`src/rtl/audio_pkg.sv`:
```
// rtl/audio_pkg.sv - shared types and helpers for the audio clip player
package audio_pkg;

    typedef enum logic [1:0] {
        IDLE,
        ARM,
        PLAY
    } player_state_t;

    localparam int CLIP_PACK_MAX = 1024;

    function automatic logic [31:0] midscale(input int width);
        return 32'd1 << (width - 1);
    endfunction

    // Extract entry idx (width bits each, entry 0 in the LSBs) from a packed table
    function automatic logic [31:0] clip_field(input logic [CLIP_PACK_MAX-1:0] packed_v,
                                               input int idx, input int width);
        logic [CLIP_PACK_MAX-1:0] shifted;
        shifted = packed_v >> (idx * width);
        return shifted[31:0] & ((32'd1 << width) - 32'd1);
    endfunction

endpackage

```
`src/rtl/audio_clip_player_divider.sv`:
```
// rtl/audio_clip_player_divider.sv - free-running sample-rate divider with terminal-count strobe
module sample_rate_divider #(
    parameter int CLK_DIV_LIMIT = 6249
) (
    input  logic CLK,
    input  logic RESET_N,
    output logic tc
);
    localparam int CW = (CLK_DIV_LIMIT < 1) ? 1 : $clog2(CLK_DIV_LIMIT + 1);

    logic [CW-1:0] count;

    assign tc = (count == CW'(CLK_DIV_LIMIT));

    always_ff @(posedge CLK or negedge RESET_N) begin
        if (!RESET_N)
            count <= '0;
        else if (tc)
            count <= '0;
        else
            count <= count + CW'(1);
    end
endmodule

```
`src/rtl/audio_clip_player.sv`:
```
// rtl/audio_clip_player.sv - multi-clip BRAM audio player with play/stop/retrigger/loop
module audio_clip_player
    import audio_pkg::*;
#(
    parameter int CLK_FREQ_HZ    = 100_000_000,
    parameter int SAMPLE_RATE_HZ = 16_000,
    parameter int CLK_DIV_LIMIT  = (CLK_FREQ_HZ / SAMPLE_RATE_HZ) - 1,
    parameter int ADDRESS_WIDTH  = 14,
    parameter int SAMPLE_WIDTH   = 8,
    parameter int NUM_CLIPS      = 4,
    parameter int CLIP_SEL_W     = (NUM_CLIPS > 1) ? $clog2(NUM_CLIPS) : 1,
    parameter logic [NUM_CLIPS*ADDRESS_WIDTH-1:0] CLIP_START = {14'd12000, 14'd8000, 14'd4000, 14'd0},
    parameter logic [NUM_CLIPS*ADDRESS_WIDTH-1:0] CLIP_LEN   = {14'd4000, 14'd4000, 14'd4000, 14'd4000}
) (
    input  logic                     CLK,
    input  logic                     RESET_N,
    input  logic                     play_req,
    input  logic [CLIP_SEL_W-1:0]    clip_sel,
    input  logic                     loop_en,
    input  logic                     stop_req,
    output logic [ADDRESS_WIDTH-1:0] bram_addr,
    input  logic [SAMPLE_WIDTH-1:0]  bram_data_out,
    output logic [SAMPLE_WIDTH-1:0]  audio_sample_out,
    output logic                     sample_tick,
    output logic                     busy,
    output logic                     clip_done
);
    localparam logic [SAMPLE_WIDTH-1:0] MIDSCALE = SAMPLE_WIDTH'(midscale(SAMPLE_WIDTH));

    for (genvar i = 0; i < NUM_CLIPS; i++) begin : g_clip_chk
        localparam int S = int'(clip_field(CLIP_PACK_MAX'(CLIP_START), i, ADDRESS_WIDTH));
        localparam int L = int'(clip_field(CLIP_PACK_MAX'(CLIP_LEN), i, ADDRESS_WIDTH));
        if (L < 1) begin : g_len_bad
            $error("audio_clip_player: clip length must be at least 1");
        end
        if (S + L - 1 > (1 << ADDRESS_WIDTH) - 1) begin : g_range_bad
            $error("audio_clip_player: clip extends past the end of the BRAM");
        end
    end

    logic tc;

    sample_rate_divider #(.CLK_DIV_LIMIT(CLK_DIV_LIMIT)) u_divider (
        .CLK     (CLK),
        .RESET_N (RESET_N),
        .tc      (tc)
    );

    player_state_t             state, state_n;
    logic [ADDRESS_WIDTH-1:0]  addr_n, start_q, start_n, end_q, end_n;
    logic [ADDRESS_WIDTH-1:0]  sel_start, sel_len;
    logic [SAMPLE_WIDTH-1:0]   sample_n;
    logic                      loop_q, loop_n, done_n, play_ok;

    always_comb begin
        sel_start = '0;
        sel_len   = '0;
        for (int i = 0; i < NUM_CLIPS; i++) begin
            if (clip_sel == CLIP_SEL_W'(i)) begin
                sel_start = ADDRESS_WIDTH'(clip_field(CLIP_PACK_MAX'(CLIP_START), i, ADDRESS_WIDTH));
                sel_len   = ADDRESS_WIDTH'(clip_field(CLIP_PACK_MAX'(CLIP_LEN), i, ADDRESS_WIDTH));
            end
        end
        play_ok = play_req && (32'(clip_sel) < 32'(NUM_CLIPS));
    end

    // Stop beats play, play (retrigger) beats whatever the current state would do
    always_comb begin
        state_n  = state;
        addr_n   = bram_addr;
        sample_n = audio_sample_out;
        start_n  = start_q;
        end_n    = end_q;
        loop_n   = loop_q;
        done_n   = 1'b0;
        if (state == IDLE && tc)
            sample_n = MIDSCALE;
        if (stop_req) begin
            state_n  = IDLE;
            sample_n = MIDSCALE;
            loop_n   = 1'b0;
        end else if (play_ok) begin
            state_n = ARM;
            addr_n  = sel_start;
            start_n = sel_start;
            end_n   = sel_start + sel_len - ADDRESS_WIDTH'(1);
            loop_n  = loop_en;
        end else begin
            case (state)
                ARM: if (tc) state_n = PLAY;
                PLAY: if (tc) begin
                    sample_n = bram_data_out;
                    if (bram_addr != end_q)
                        addr_n = bram_addr + ADDRESS_WIDTH'(1);
                    else if (loop_q)
                        addr_n = start_q;
                    else begin
                        state_n = IDLE;
                        done_n  = 1'b1;
                    end
                end
                default: ;
            endcase
        end
    end

    always_ff @(posedge CLK or negedge RESET_N) begin
        if (!RESET_N) begin
            state            <= IDLE;
            bram_addr        <= '0;
            audio_sample_out <= MIDSCALE;
            sample_tick      <= 1'b0;
            busy             <= 1'b0;
            clip_done        <= 1'b0;
            loop_q           <= 1'b0;
            start_q          <= '0;
            end_q            <= '0;
        end else begin
            state            <= state_n;
            bram_addr        <= addr_n;
            audio_sample_out <= sample_n;
            sample_tick      <= tc;
            busy             <= (state_n != IDLE);
            clip_done        <= done_n;
            loop_q           <= loop_n;
            start_q          <= start_n;
            end_q            <= end_n;
        end
    end
endmodule

```
`config.mk`:
```
export PLATFORM = asap7
export DESIGN_NAME = audio_clip_player
export DESIGN_NICKNAME = d
export VERILOG_FILES = /design/src/rtl/audio_pkg.sv /design/src/rtl/audio_clip_player_divider.sv /design/src/rtl/audio_clip_player.sv
export SDC_FILE = /design/constraint.sdc
export NUM_CORES = 1
export LEC_CHECK = 0
export BUFFER_PORTS_ARGS = -buffer_cell BUFx2_ASAP7_75t_R
export CELL_PAD_IN_SITES_DETAIL_PLACEMENT = 0
export CELL_PAD_IN_SITES_GLOBAL_PLACEMENT = 1
export CORE_ASPECT_RATIO = 0.5
export CORE_MARGIN = 1
export CORE_UTILIZATION = 40
export CORNER = WC
export DETAILED_ROUTE_END_ITERATION = 10
export PLACE_DENSITY = 0.78
export SYNTH_ARGS = -nofsm -noshare
export SYNTH_HDL_FRONTEND = slang
export SYNTH_SLANG_ARGS = --single-unit
```
`constraint.sdc`:
```
# times in ps, capacitances in fF
create_clock -name CLK -period 570 [get_ports CLK]
set_input_delay 28.5 -clock CLK [delete_from_list [all_inputs] [get_ports CLK]]
set_output_delay 28.5 -clock CLK [all_outputs]
set_load 2 [all_outputs]
```
# After elaboration in Yosys (flattened, before gate mapping)
# Index checks and enable logic that the tools add are counted.
totals:
  out_inout_bits: 25
  elab_cells: 65
  latchBits: 0
  register_bits: 69
  input_bits: 15
  romBits: 0
  mem_bits_rw: 0
  memories: 0
op_classes:
  shift: 0
  bitwise_logic: 1
  mux: 33
  div: 0
  magnitude_cmp: 0
  n_mul: 0
  n_eq_ne: 7
  n_reduce_logical: 10
  add_sub_neg: 4
op_table:
  columns: ["op", "n"]
  rows:
  - ["$mux 14", 8]
  - ["$mux 8", 5]
  - ["$mux 12", 3]
  - ["$mux 13", 2]
  - ["$add 14x1->14 const B", 1]
  - ["$add 14x14->14", 1]
  - ["$ne 14x14->1", 1]
  - ["$sub 14x1->14 const B", 1]
  - ["$add 13x1->13 const B", 1]
  - ["$eq 13x13->1 const B", 1]
  - ["$mux 2", 6]
  - ["$mux 1", 8]
  - ["$reduce_bool 2->1", 4]
  - ["$eq 2x2->1 const B", 3]
  - ["$eq 2x1->1 const B", 2]
  - ["$logic_not 2->1", 2]
  - ["$pmux 2 s2", 1]
  - ["$reduce_and 4->1", 1]
  - ["$reduce_bool 3->1", 1]
  - ["$reduce_and 2->1", 1]
  - ["$logic_and 1x1->1", 1]
  - ["$not 1->1", 1]

# Longest topological paths before layout
# Gate-level depths: netlist of run 1.
logic_depth:
  word_depth: 7
  ltp_mapped: 8
  depth_no_buf: 7

# Hierarchy
# From an unflattened synthesis of run 1, not the netlist that was laid out.
unflattened:
  cells_unflattened: 279
  hier_area_um2: 41.363
modules_own_cells:
  columns: ["mod", "seq_area_each_um2", "instances", "cells_per_inst", "area_each_um2"]
  rows:
  - ["audio_clip_player", 14.026, 1, 225, 32.324]
  - ["sample_rate_divider", 4.928, 1, 54, 9.040]

# Worst setup path before layout of run 1
# No wires, ideal clock.
synth_path:
  kind: "register to register"
  startpoint: "register bram_addr[3]"
  endpoint: "register bram_addr[13]"
  period_less_slack_ps: 518.1
  slack_ps: 51.9
  required_time_ps: 535.4
  t_arrival_ps: 483.5
  n_path_buf: 1
  setup_ps: 34.6
  stages_incl_launch_ff: 8
  cell_sequence: "DFFASRHQNx1 > BUFx2 > OR4x1 > OR5x1 > OR4x1 > XNOR2x2 > AND3x1 > OA31x2"
synth_between:
  elab_chain_len: 5
  word_cells_on_any_way: 8
  classes_between: "add/sub: 1; eq/ne: 1; mux: 4; reduce/logical: 2"
synth_rtl:
  columns: ["element", "line_no", "source"]
  rows:
  - ["start, declared", "audio_clip_player.sv:21", "output logic [ADDRESS_WIDTH-1:0] bram_addr,"]
  - ["start signal, assigned", "audio_clip_player.sv:120", "bram_addr <= addr_n;"]
  - ["$add 14x1->14 or $ne 14x14->1 (tied branches)", "audio_clip_player.sv:94, audio_clip_player.sv:93", null]
  - ["$mux 14", "audio_clip_player.sv:93", "if (bram_addr != end_q)"]
  - ["$mux 14", "audio_clip_player.sv:91", "PLAY: if (tc) begin"]
  - ["$mux 14", "audio_clip_player.sv:89", "case (state)"]
  - ["$mux 14", "audio_clip_player.sv:82", "end else if (play_ok) begin"]
# Several ways; a longest one is shown, not always the timed one. The select of a mux whose other input is x is not followed.
# A chain may end at the register's enable or synchronous reset.

# Final worst setup path of run 1
layout_path:
  startpoint: "register bram_addr[0]"
  endpoint: "register bram_addr[13]"
# Same word-level chain as after synthesis.

==> summary.txt, run 1 <==
Status
  – Result of the run: complete, no violations

Clock tree
  – Buffers from clock root to sink, at most: 2
  – Clk pin slew, worst setup/hold paths: 42 ps
  – Clock insertion delay at the later pin of the skew report: 86 ps
  – CTS H-tree depth: 2
  – Clock sinks: 50
  – Number of buffers inserted during clock tree synthesis: 5
  – CTS tree: built
  – CTS Root Buffer Type: BUFx4_ASAP7_75t_R

Timing
  – Smallest setup slack after layout: 35.0 ps
  – Min cycle time layout: 535 ps
  – RSZ-0062 raised after global routing: false
  – Period Utilization, post-route: 0.939
  – Fin Setup TNS: 0 ps
  – Final hold violation count: 0
  – Max-slew violation count: 0
  – Relative slew slack: 0.228
  – Final setup violation count: 0
  – Least-Margin Pin Slew: 247 ps
  – Max Freq: 1870 MHz
  – Layout Skew: 6.81 ps

Synthesis
  – Area fraction of the dominant cell type after synthesis: 0.437
  – Proportion of synthesized flip-flops having asynchronous set or reset: 1.00
  – Post-synthesis register bit count: 50
  – Netlist area before placement: 43.4 sq um
  – Commonest cells post-synth: DFFASRHQNx1_ASAP7_75t_R (50), INVx1_ASAP7_75t_R (42), OR3x1_ASAP7_75t_R (19), NAND2x1_ASAP7_75t_R (18)
  – Largest family of logic cells by synthesized area: simple AND/OR/NAND/NOR gates
  – XOR/XNOR share of the synthesized area: 0.0555
  – Synthesized-area fraction occupied by and/or/nand/nor cells: 0.227
  – Syn Inst Count: 303
  – Top area cells in the synthesized netlist: DFFASRHQNx1_ASAP7_75t_R (44%), INVx1_ASAP7_75t_R (4.2%), OR3x1_ASAP7_75t_R (3.8%), NAND2x1_ASAP7_75t_R (3.6%), XNOR2x2_ASAP7_75t_R (3.3%)
  – Count of yosys warnings during synthesis: 1
  – Prevailing post-synth register cell: DFFASRHQNx1_ASAP7_75t_R
  – Mean post-synth cell area: 0.143 sq um
  – Arithmetic-cell share of the synthesized area counting full adders, half adders and majority gates: 0
  – Yosys cell types: 34
  – Most repeated cell in the gate-level netlist after synthesis: DFFASRHQNx1_ASAP7_75t_R
  – Share of the yosys chip area belonging to registers: 0.437
  – Cell type with the largest total area after synthesis: DFFASRHQNx1_ASAP7_75t_R
  – Synthesized-area fraction occupied by ao, oa, aoi and oai cells: 0.209

Worst setup path
  – Slowest library cell on the worst path: DFFASRHQNx1_ASAP7_75t_R
  – Worst Setup Path Type: reg2reg
  – Element type at the critical path start: flop
  – Number of gates on the worst path with buffers counted: 6
  – CP bufs+invs: 0
  – Worst Path Required: 631 ps
  – Critical path startpoint: bram_addr[0]
  – Most frequent cell on the critical path: OR4x1_ASAP7_75t_R
  – Worst Setup End Kind: flop
  – Data arrival, critical path: 596 ps
  – Crit path cell chain: OR4x1, OR5x1, OR4x1, XNOR2x2, AND3x1, OA31x2
  – Largest fanout on the critical path: 6
  – Delay of the slowest cell on the worst path: 124 ps
  – Startpoint of the most critical register-to-register path: bram_addr[0]
  – Worst reg-to-reg path cell count: 6
  – Kind of cell adding the most delay to the critical path: simple AND/OR/NAND/NOR gates

GRT
  – Grt M3 use: 0.137
  – Most used routing layer in global routing: M2
  – Wire length of the first global-routing pass: 1440 um
  – Via count of the first global-routing pass: 3072
  – M2 usage in global routing: 0.164
  – Largest net degree at the start of global routing: 35
  – GRT Residual Overflow: 0
  – GRT Resource Usage Total: 0.0699
  – M4 usage: 0.0192

Layout
  – Post-route insts no fill: 465
  – Ratio of cells with drive above 1 in the final layout: 0.300
  – Area growth syn-to-layout: 19.1%
  – Antenna diodes: 0
  – Number of nets in the final layout: 427

Routing
  – Number of DRC violations after detailed routing: 0
  – Routed wl M3: 436 um
  – Avg Vias per Cell: 7.16
  – Total wire length: 892 um
  – DRT iter0 DRCs: 127
  – M4 wire length: 78 um
  – Via Count: 3328
  – Wire length on M2: 347 um
  – Length of the first detailed-routing pass in iterations: 4
  – Routed wire per std cell: 1.92 um
  – Number of routed nets with antenna violations: 0

Placed design
  – HPWL Detailed: 665 um
  – Final Wtd Congestion: 0.580
  – Number of placed instances, taps included: 437
  – Pre-CTS WS: 42.7 ps
  – Buffers on Ports: 39

Floorplanning
  – Die outline area: 157 sq um
  – Chip width: 16.7 um
  – Die height: 9.36 um
  – I/O pin total: 40
  – Core Rows: 26
  – Initial cell density of the core: 0.421
  – Floorplan Core Area: 103 sq um

Flow run
  – Number of max-cap violations: 0

Min path
  – Worst min path class: in2async

Pwr
  – Total power divided by cell area: 2890 nW/um^2
  – Largest vdd supply drop: 1090 uV
  – Leakage power figure: 499 nW
state kept, by name, summed over array words and instances (netlist names):
name / cells
audio_sample_out: 8
bram_addr: 14
busy: 1
clip_done: 1
end_q: 5
loop_q: 1
sample_tick: 1
start_q: 4
state: 2
u_divider.count: 13
routing by layer:
layer | up-vias | share of wire
M1 | 1227 | -
M2 | 1863 | 0.39
M3 | 201 | 0.49
M4 | 37 | 0.087
M5 | 0 | 0.034
M6 | 0 | 0
M7 | - | 0
area by class of cell:
class,instances,area (sq um)
inverters,42,1.84
tie cells,50,2.19
multi-input cells,194,21.3
repair buffers,69,5.03
flip-flops and latches,50,19.0
clock inverters,2,0.146
clock buffers,6,0.685
well taps,52,1.52
fillers,529,51.5
stage by stage:
stage               power [mW]  cell area, sq um  hold WS [ps]   util
floorplan               0.0952              45.5         -14.3      -
global placement         0.104              49.4          63.0  0.479
detailed placement       0.105              49.4          63.7  0.479
CTS                      0.151              51.7          6.95  0.501
global route             0.155              51.7          6.22  0.501
finish                   0.149              51.7          1.18  0.501
where the power goes:
group / total [mW] / internal [mW] / switching [mW] / leakage (nW)
logic: 0.0378 / 0.0184 / 0.0189 / 376
clock network: 0.0447 / 0.0183 / 0.0264 / 13.7
registers: 0.0669 / 0.0613 / 0.00543 / 109
total: 0.149 / 0.0980 / 0.0508 / 499
cell families after synthesis:
family	count (synthesis)
AOI/OAI and AO/OA	74
DFF	50
other	1
buffers and inverters	58
xor gates and xnor gates	15
and+or+nand+nor	105
layout by cell type (no fill, tap or decap), drive strengths merged, types with 6 or more instances in the layout:
cell type and n:
INV 44, OR4 6, XOR2 6, AO21 15, OA21 8, TIEHI 50, XNOR2 9, BUF 75
AOI21 8, OR3 19, AO32 6, NAND2 18, OAI21 8, AND2 13, NOR2 15, AO22 9
DFFASRHQN 50, AND3 13, AND4 6, OR5 6
what timing repair did:
item | 4_1_cts | 5_1_grt
resized for setup | 0 | 0
setup buffers | 0 | 0
endpoints found under the hold margin | 46 | 0
hold buffers | 20 | 0
path summary, 6_finish.rpt:
path                            slack (ps)                 end
worst min-delay path                     1  u_divider.count[6]
min in group CLK                         7            state[1]
worst min register to register          85          start_q[8]
worst max-delay path                    35       bram_addr[13]
max in group asynchronous              388  u_divider.count[7]
worst max register to register          35       bram_addr[13]
No activity file was read; power rests on OpenSTA's default activity.
==> run 2, diff against run 1 <==
==> constraint.sdc (replaced) <==
# times in ps, capacitances in fF
create_clock -name CLK -period 507 [get_ports CLK]
set_input_delay 25.35 -clock CLK [delete_from_list [all_inputs] [get_ports CLK]]
set_output_delay 25.35 -clock CLK [all_outputs]
set_load 2 [all_outputs]
==> summary.txt, run 2 (synthesis gave the netlist of run 1 again) <==
GRT
  – GRT Residual Overflow: 0 (unchanged)
  – Wire length of the first global-routing pass: 1480 um (+2.6%)
  – Largest net degree at the start of global routing: 40 (+14%)
  – Grt M3 use: 0.139 (+0.00219)
  – GRT Resource Usage Total: 0.0719 (+0.00206)
  – Via count of the first global-routing pass: 3058 (-0.46%)
  – Most used routing layer in global routing: M2
  – M4 usage: 0.0212 (+0.00200)
  – M2 usage in global routing: 0.171 (+0.00634)

Layout
  – Fill cells: 557 (+5.3%)
  – Biggest registers after layout: bram_addr (14), u_divider.count (13), audio_sample_out (8)
  – Most frequent standard cell in the layout excluding fill and tap cells: BUFx2_ASAP7_75t_R
  – Top library cells by usage in the layout, fill and taps aside: BUFx2_ASAP7_75t_R (93), DFFASRHQNx1_ASAP7_75t_R (50), TIEHIx1_ASAP7_75t_R (50), INVx1_ASAP7_75t_R (42), OR3x1_ASAP7_75t_R (19)
  – Register with the most flip-flops: bram_addr
  – Combined area of the multi-input logic cells: 21.3 sq um (unchanged)
  – Register area: 19.0 sq um (unchanged)
  – Area growth syn-to-layout: 23.3%
  – Post-route insts no fill: 488 (+4.9%)
  – Ratio of cells with drive above 1 in the final layout: 0.337 (+0.0369)
  – Largest register FFs: 14 (unchanged)
  – Number of nets in the final layout: 450 (+5.4%)
  – Utilization after layout: 0.519 (+0.0175)
  – Antenna diodes: 0 (unchanged)

Routing
  – Number of DRC violations after detailed routing: 0 (unchanged)
  – Total wire length: 911 um (+2.1%)
  – Avg Vias per Cell: 6.91 (-3.5%)
  – Length of the first detailed-routing pass in iterations: 4 (unchanged)
  – DRT iter0 DRCs: 102 (-20%)
  – Number of routed nets with antenna violations: 0 (unchanged)
  – Routed wire per std cell: 1.87 um (-2.7%)
  – Via Count: 3371 (+1.3%)

Timing
  – Hold Worst Slack: 5.52 ps (+4.35 ps)
  – Smallest setup slack after layout: 14.3 ps (-20.7 ps)
  – Max Freq: 2030 MHz (+8.6%)
  – Final hold violation count: 0 (unchanged)
  – Least-Margin Pin Slew: 265 ps (+17.9 ps)
  – Layout Skew: 7.86 ps (+1.05 ps)
  – Max-slew violation count: 0 (unchanged)
  – Period Utilization, post-route: 0.972 (+0.0331)
  – Final setup violation count: 0 (unchanged)
  – RSZ-0062 raised after global routing: true
  – Relative slew slack: 0.172 (-0.0560)
  – Min cycle time layout: 493 ps (-42.3 ps)

Worst setup path
  – Slowest library cell on the worst path: DFFASRHQNx1_ASAP7_75t_R
  – Data arrival, critical path: 550 ps (-46 ps)
  – Most frequent cell on the critical path: OR5x1_ASAP7_75t_R
  – CP bufs+invs: 0 (unchanged)
  – Element type at the critical path start: flop
  – Crit path cell chain: OR5x1, OR5x1, AO31x2, NAND2x1, OA21x2
  – Worst Setup Path Type: reg2reg
  – Largest fanout on the critical path: 9 (+3)
  – Worst Path Required: 565 ps (-66 ps)
  – Delay of the slowest cell on the worst path: 128 ps (+3 ps)
  – Kind of cell adding the most delay to the critical path: simple AND/OR/NAND/NOR gates
  – Worst Setup End Kind: flop

Clock tree
  – CTS Root Buffer Type: BUFx4_ASAP7_75t_R
  – Clock insertion delay at the later pin of the skew report: 85 ps (about the same)
  – Number of buffers inserted during clock tree synthesis: 5 (unchanged)
  – Buffers from clock root to sink, at most: 2 (unchanged)
  – CTS tree: built
  – Clk pin slew, worst setup/hold paths: 40 ps (-2 ps)
  – CTS H-tree depth: 2 (unchanged)
  – Clock sinks: 50 (unchanged)

Flow run
  – Number of max-cap violations: 0 (unchanged)

Floorplanning
  – Die height: 9.36 um (unchanged)
  – Core Rows: 26 (unchanged)
  – Initial cell density of the core: 0.421 (unchanged)
  – Chip width: 16.7 um (unchanged)
  – Floorplan Core Area: 103 sq um (unchanged)
  – Die outline area: 157 sq um (unchanged)
  – I/O pin total: 40 (unchanged)

Min path
  – Worst min path class: in2reg

Pwr
  – Leakage power figure: 534 nW (+7.0%)
  – Largest vdd supply drop: 1250 uV (+14%)
  – Total power divided by cell area: 3270 nW/um^2 (+13%)

Placed design
  – HPWL Detailed: 699 um (+5.1%)
  – Pre-CTS WS: 15.7 ps (-27.0 ps)
  – Buffers on Ports: 39 (unchanged)
  – Final Wtd Congestion: 0.585 (+0.91%)
  – Number of placed instances, taps included: 457 (+4.6%)

Status
  – Result of the run: complete, no violations
run 2: cell types whose count changed in the layout (fill, tap and decap cells not counted), sizes merged:
| cell | previous run | this run |
|---|---|---|
| BUF | 75 | 100 |
| INV | 44 | 42 |
run 2: layout make-up:
type / count / area share
clock buffers: 8 / 0.0180
inverters: 42 / 0.0344
multi-input cells: 194 / 0.398
flip-flops and latches: 50 / 0.355
well taps: 52 / 0.0284
tie cells: 50 / 0.0409
repair buffers: 92 / 0.125
run 2: tightest hold or removal path, cell delays in order:
cell and delay [ps]:
BUFx2_ASAP7_75t_R 27, NAND2x1_ASAP7_75t_R 41, NAND2x1_ASAP7_75t_R 21
run 2: routing by layer:
| metal | wire length [um] | part of all wire | vias to the layer above |
|---|---|---|---|
| M3 | 436 | 0.48 | 182 |
| M7 | 0 | 0 | - |
| M2 | 373 | 0.41 | 1883 |
| M4 | 69 | 0.076 | 33 |
| M6 | 0 | 0 | 0 |
| M5 | 31 | 0.034 | 0 |
| M1 | - | - | 1273 |
run 2: final timing paths:
kind                               startpoint      endpoint  slack (ps)  cells past startpoint
setup / recovery           u_divider.count[3]  bram_addr[9]          14                      5
hold / removal                       play_req     end_q[11]           6                      3
setup reg to reg           u_divider.count[3]  bram_addr[9]          14                      5
hold reg to reg                    start_q[8]    start_q[8]          87                      1
max in group asynchronous             RESET_N  bram_addr[5]         337                      3
min in group asynchronous             RESET_N    start_q[8]          11                      2
run 2: repair_timing:
item / 4_1_cts / 5_1_grt
endpoints found under the setup margin: 0 / 7
setup buffers: 0 / 3
gates resized for setup: 0 / 0
hold buffers: 20 / 0
endpoints found under the hold margin: 51 / 0
run 2: metrics by stage:
stage | total power, mW | TNS (ps) | area, sq um
6_report | 0.175 | 0 | 53.5
5_1_grt | 0.181 | -1.85 | 53.5
4_1_cts | 0.175 | 0 | 53.2
3_5_place_dp | 0.119 | 0 | 50.8
3_3_place_gp | 0.119 | 0 | 50.8
2_1_floorplan | 0.107 | -6.57 | 45.5
run 2: where the power goes:
part / internal (mW) / switching [mW] / total (mW)
combinational: 0.0222 / 0.0229 / 0.0455
sequential: 0.0690 / 0.00509 / 0.0742
clock: 0.0271 / 0.0279 / 0.0551
==> run 3, diff against run 2 <==
--- a/config.mk
+++ b/config.mk
@@ -6,10 +6,10 @@
 export NUM_CORES = 1
 export LEC_CHECK = 0
 export BUFFER_PORTS_ARGS = -buffer_cell BUFx2_ASAP7_75t_R
+export CAP_MARGIN = 5
 export CELL_PAD_IN_SITES_DETAIL_PLACEMENT = 0
 export CELL_PAD_IN_SITES_GLOBAL_PLACEMENT = 1
 export CORE_ASPECT_RATIO = 0.5
-export CORE_MARGIN = 1
 export CORE_UTILIZATION = 40
 export CORNER = WC
 export DETAILED_ROUTE_END_ITERATION = 10
==> constraint.sdc (replaced) <==
# times in ps, capacitances in fF
create_clock -name CLK -period 507 [get_ports CLK]
set_input_delay 126.75 -clock CLK [delete_from_list [all_inputs] [get_ports CLK]]
set_output_delay 126.75 -clock CLK [all_outputs]
set_load 2 [all_outputs]
==> summary.txt, run 3 (synthesis gave the netlist of run 1 again) <==
Placed design
  – Final Wtd Congestion: 0.572 (-2.2%)
  – Total cell area at the placement stage: 50.9 sq um (+0.23%)
  – Buffers on Ports: 39 (unchanged)
  – HPWL Detailed: 703 um (+0.60%)
  – Number of placed instances, taps included: 458 (+0.22%)

Timing
  – Period Utilization, post-route: 0.982 (+0.0103)
  – RSZ-0062 raised after global routing: false
  – Max-slew violation count: 0 (unchanged)
  – Layout Skew: 5.16 ps (-2.70 ps)
  – Final setup violation count: 0 (unchanged)
  – Max Freq: 2010 MHz (-1.1%)
  – Relative slew slack: 0.393 (+0.220)
  – Least-Margin Pin Slew: 194 ps (-70.5 ps)
  – Final hold violation count: 0 (unchanged)
  – Min cycle time layout: 498 ps (+5.23 ps)

Flow run
  – Number of max-cap violations: 0 (unchanged)

Pwr
  – Internal Power: 0.116 mW (-1.7%)
  – Share of power burned in combinational logic: 0.253 (-0.008)
  – Clock network power share: 0.325 (+0.010)
  – Power share of the sequential group: 0.422 (-0.002)
  – Total power divided by cell area: 3350 nW/um^2 (+2.5%)
  – Largest vdd supply drop: 1040 uV (-17%)
  – Switching Share: 0.333 (+0.0124)
  – Switching power summed over all nets: 0.0582 mW (+4.0%)
  – Leakage power figure: 519 nW (-2.9%)

Routing
  – Length of the first detailed-routing pass in iterations: 4 (unchanged)
  – Routed wire per std cell: 1.96 um (+4.8%)
  – Number of DRC violations after detailed routing: 0 (unchanged)
  – Via Count: 3265 (-3.1%)
  – Avg Vias per Cell: 6.98 (+0.99%)
  – DRT iter0 DRCs: 59 (-42%)
  – Number of routed nets with antenna violations: 0 (unchanged)
  – Total wire length: 916 um (+0.55%)

Layout
  – Most frequent standard cell in the layout excluding fill and tap cells: BUFx2_ASAP7_75t_R
  – Biggest registers after layout: bram_addr (14), u_divider.count (13), audio_sample_out (8)
  – Post-route insts no fill: 468 (-4.1%)
  – Number of nets in the final layout: 430 (-4.4%)
  – Ratio of cells with drive above 1 in the final layout: 0.310 (-0.0271)
  – Top library cells by usage in the layout, fill and taps aside: BUFx2_ASAP7_75t_R (71), DFFASRHQNx1_ASAP7_75t_R (50), TIEHIx1_ASAP7_75t_R (50), INVx1_ASAP7_75t_R (42), OR3x1_ASAP7_75t_R (19)
  – Antenna diodes: 0 (unchanged)
  – Layout Cell Area excl Fill: 52.2 sq um (-2.3%)
  – Area growth syn-to-layout: 20.4%
  – Largest register FFs: 14 (unchanged)
  – Register with the most flip-flops: bram_addr

Worst setup path
  – Element type at the critical path start: flop
  – Crit path cell chain: OR4x1, OR5x1, OR4x1, XNOR2x2, AND3x1, OA31x2
  – Most frequent cell on the critical path: OR4x1_ASAP7_75t_R
  – Largest fanout on the critical path: 5 (-4)
  – Worst Setup End Kind: flop
  – Slowest library cell on the worst path: DFFASRHQNx1_ASAP7_75t_R
  – Data arrival, critical path: 562 ps (+12 ps)
  – Worst Setup Path Type: reg2reg
  – Delay of the slowest cell on the worst path: 118 ps (-9 ps)
  – Worst Path Required: 571 ps (+7 ps)

Clock tree
  – CTS H-tree depth: 2 (unchanged)
  – Clk pin slew, worst setup/hold paths: 43 ps (+3 ps)
  – Number of buffers inserted during clock tree synthesis: 5 (unchanged)
  – Clock sinks: 50 (unchanged)
  – Hold-fix buffer count after cts: 0 (-100%)
  – CTS Root Buffer Type: BUFx4_ASAP7_75t_R
  – CTS tree: built
  – Buffers from clock root to sink, at most: 2 (unchanged)
  – Clock insertion delay at the later pin of the skew report: 86 ps (about the same)

GRT
  – Via count of the first global-routing pass: 3053 (-0.16%)
  – Largest net degree at the start of global routing: 28 (-30%)
  – Wire length of the first global-routing pass: 1470 um (-0.81%)
  – GRT Resource Usage Total: 0.0726 (+0.000715)
  – GRT Residual Overflow: 0 (unchanged)

Floorplanning
  – Die height: 9.36 um (unchanged)
  – Die outline area: 157 sq um (unchanged)
  – Floorplan Core Area: 103 sq um (unchanged)
  – Core Rows: 26 (unchanged)
  – Chip width: 16.7 um (unchanged)
  – I/O pin total: 40 (unchanged)
  – Initial cell density of the core: 0.421 (unchanged)

Status
  – Result of the run: complete, no violations

Min path
  – Worst min path class: in2reg
## run 3: cell types whose count changed in the layout (fill, tap and decap cells not counted), sizes merged
cell and delta:
INV +1, BUF -21
## run 3: metal layers
metal	up-vias	global-route usage	wire, um
M7	-	0	0
M6	0	0	0
M5	0	0.0223	35
M4	39	0.0215	90
M3	202	0.144	438
M2	1792	0.165	352
M1	1232	-	-
## run 3: what timing repair did
action | CTS | global route
setup buffers | 0 | 2
endpoints found under the setup margin | 0 | 2
resized for setup | 0 | 2
## run 3: per-stage QoR
step                      total power, mW  setup TNS (ps)  hold WS, ps  setup WS (ps)  utilization
after floorplan                     0.107           -6.57         71.2          -6.57            -
after detailed placement            0.119               0         86.4           12.0        0.494
after global placement              0.119               0         81.8           19.8        0.494
after CTS                           0.175               0         60.5           7.75        0.504
final                               0.175               0         62.4           9.11        0.506
after global routing                0.181               0         57.2           4.70        0.506
## run 3: critical path, delay by kind of cell (launching register included)
family / cells / cell delay [ps]
flip-flops: 1 / 118
AND/OR/NAND/NOR: 4 / 270
AO/OA/AOI/OAI: 1 / 41
XOR/XNOR: 1 / 47
## run 3: final timing paths
| kind | end | cells after the start | slack [ps] | startpoint |
|---|---|---|---|---|
| setup / recovery | bram_addr[13] | 6 | 9 | bram_addr[0] |
| hold / removal | audio_sample_out[0] | 2 | 62 | bram_data_out[0] |
| setup reg to reg | bram_addr[13] | 6 | 9 | bram_addr[0] |
| hold reg to reg | start_q[8] | 1 | 85 | start_q[8] |
| max in group asynchronous | end_q[13] | 2 | 296 | RESET_N |
| min in group asynchronous | u_divider.count[1] | 1 | 65 | RESET_N |
## run 3: layout make-up
cell class | instances | area (sq um)
Clock inverter | 1 | 0.0875
Fill cell | 544 | 50.9
Timing Repair Buffer | 72 | 5.29
Clock buffer | 7 | 0.889
Inverter | 42 | 1.84
Sequential cell | 50 | 19.0
Multi-Input combinational cell | 194 | 21.4
Tie cell | 50 | 2.19
Tap cell | 52 | 1.52
## run 3: power groups by stage
| stage | registers, mW | logic (mW) | clock network [mW] |
|---|---|---|---|
| 2_1_floorplan | 0.0752 | 0.0319 | 0 |
| 3_3_place_gp | 0.0760 | 0.0425 | 0 |
| 3_5_place_dp | 0.0762 | 0.0429 | 0 |
| 4_1_cts | 0.0742 | 0.0430 | 0.0573 |
| 5_1_grt | 0.0743 | 0.0466 | 0.0601 |
| 6_report | 0.0739 | 0.0443 | 0.0568 |
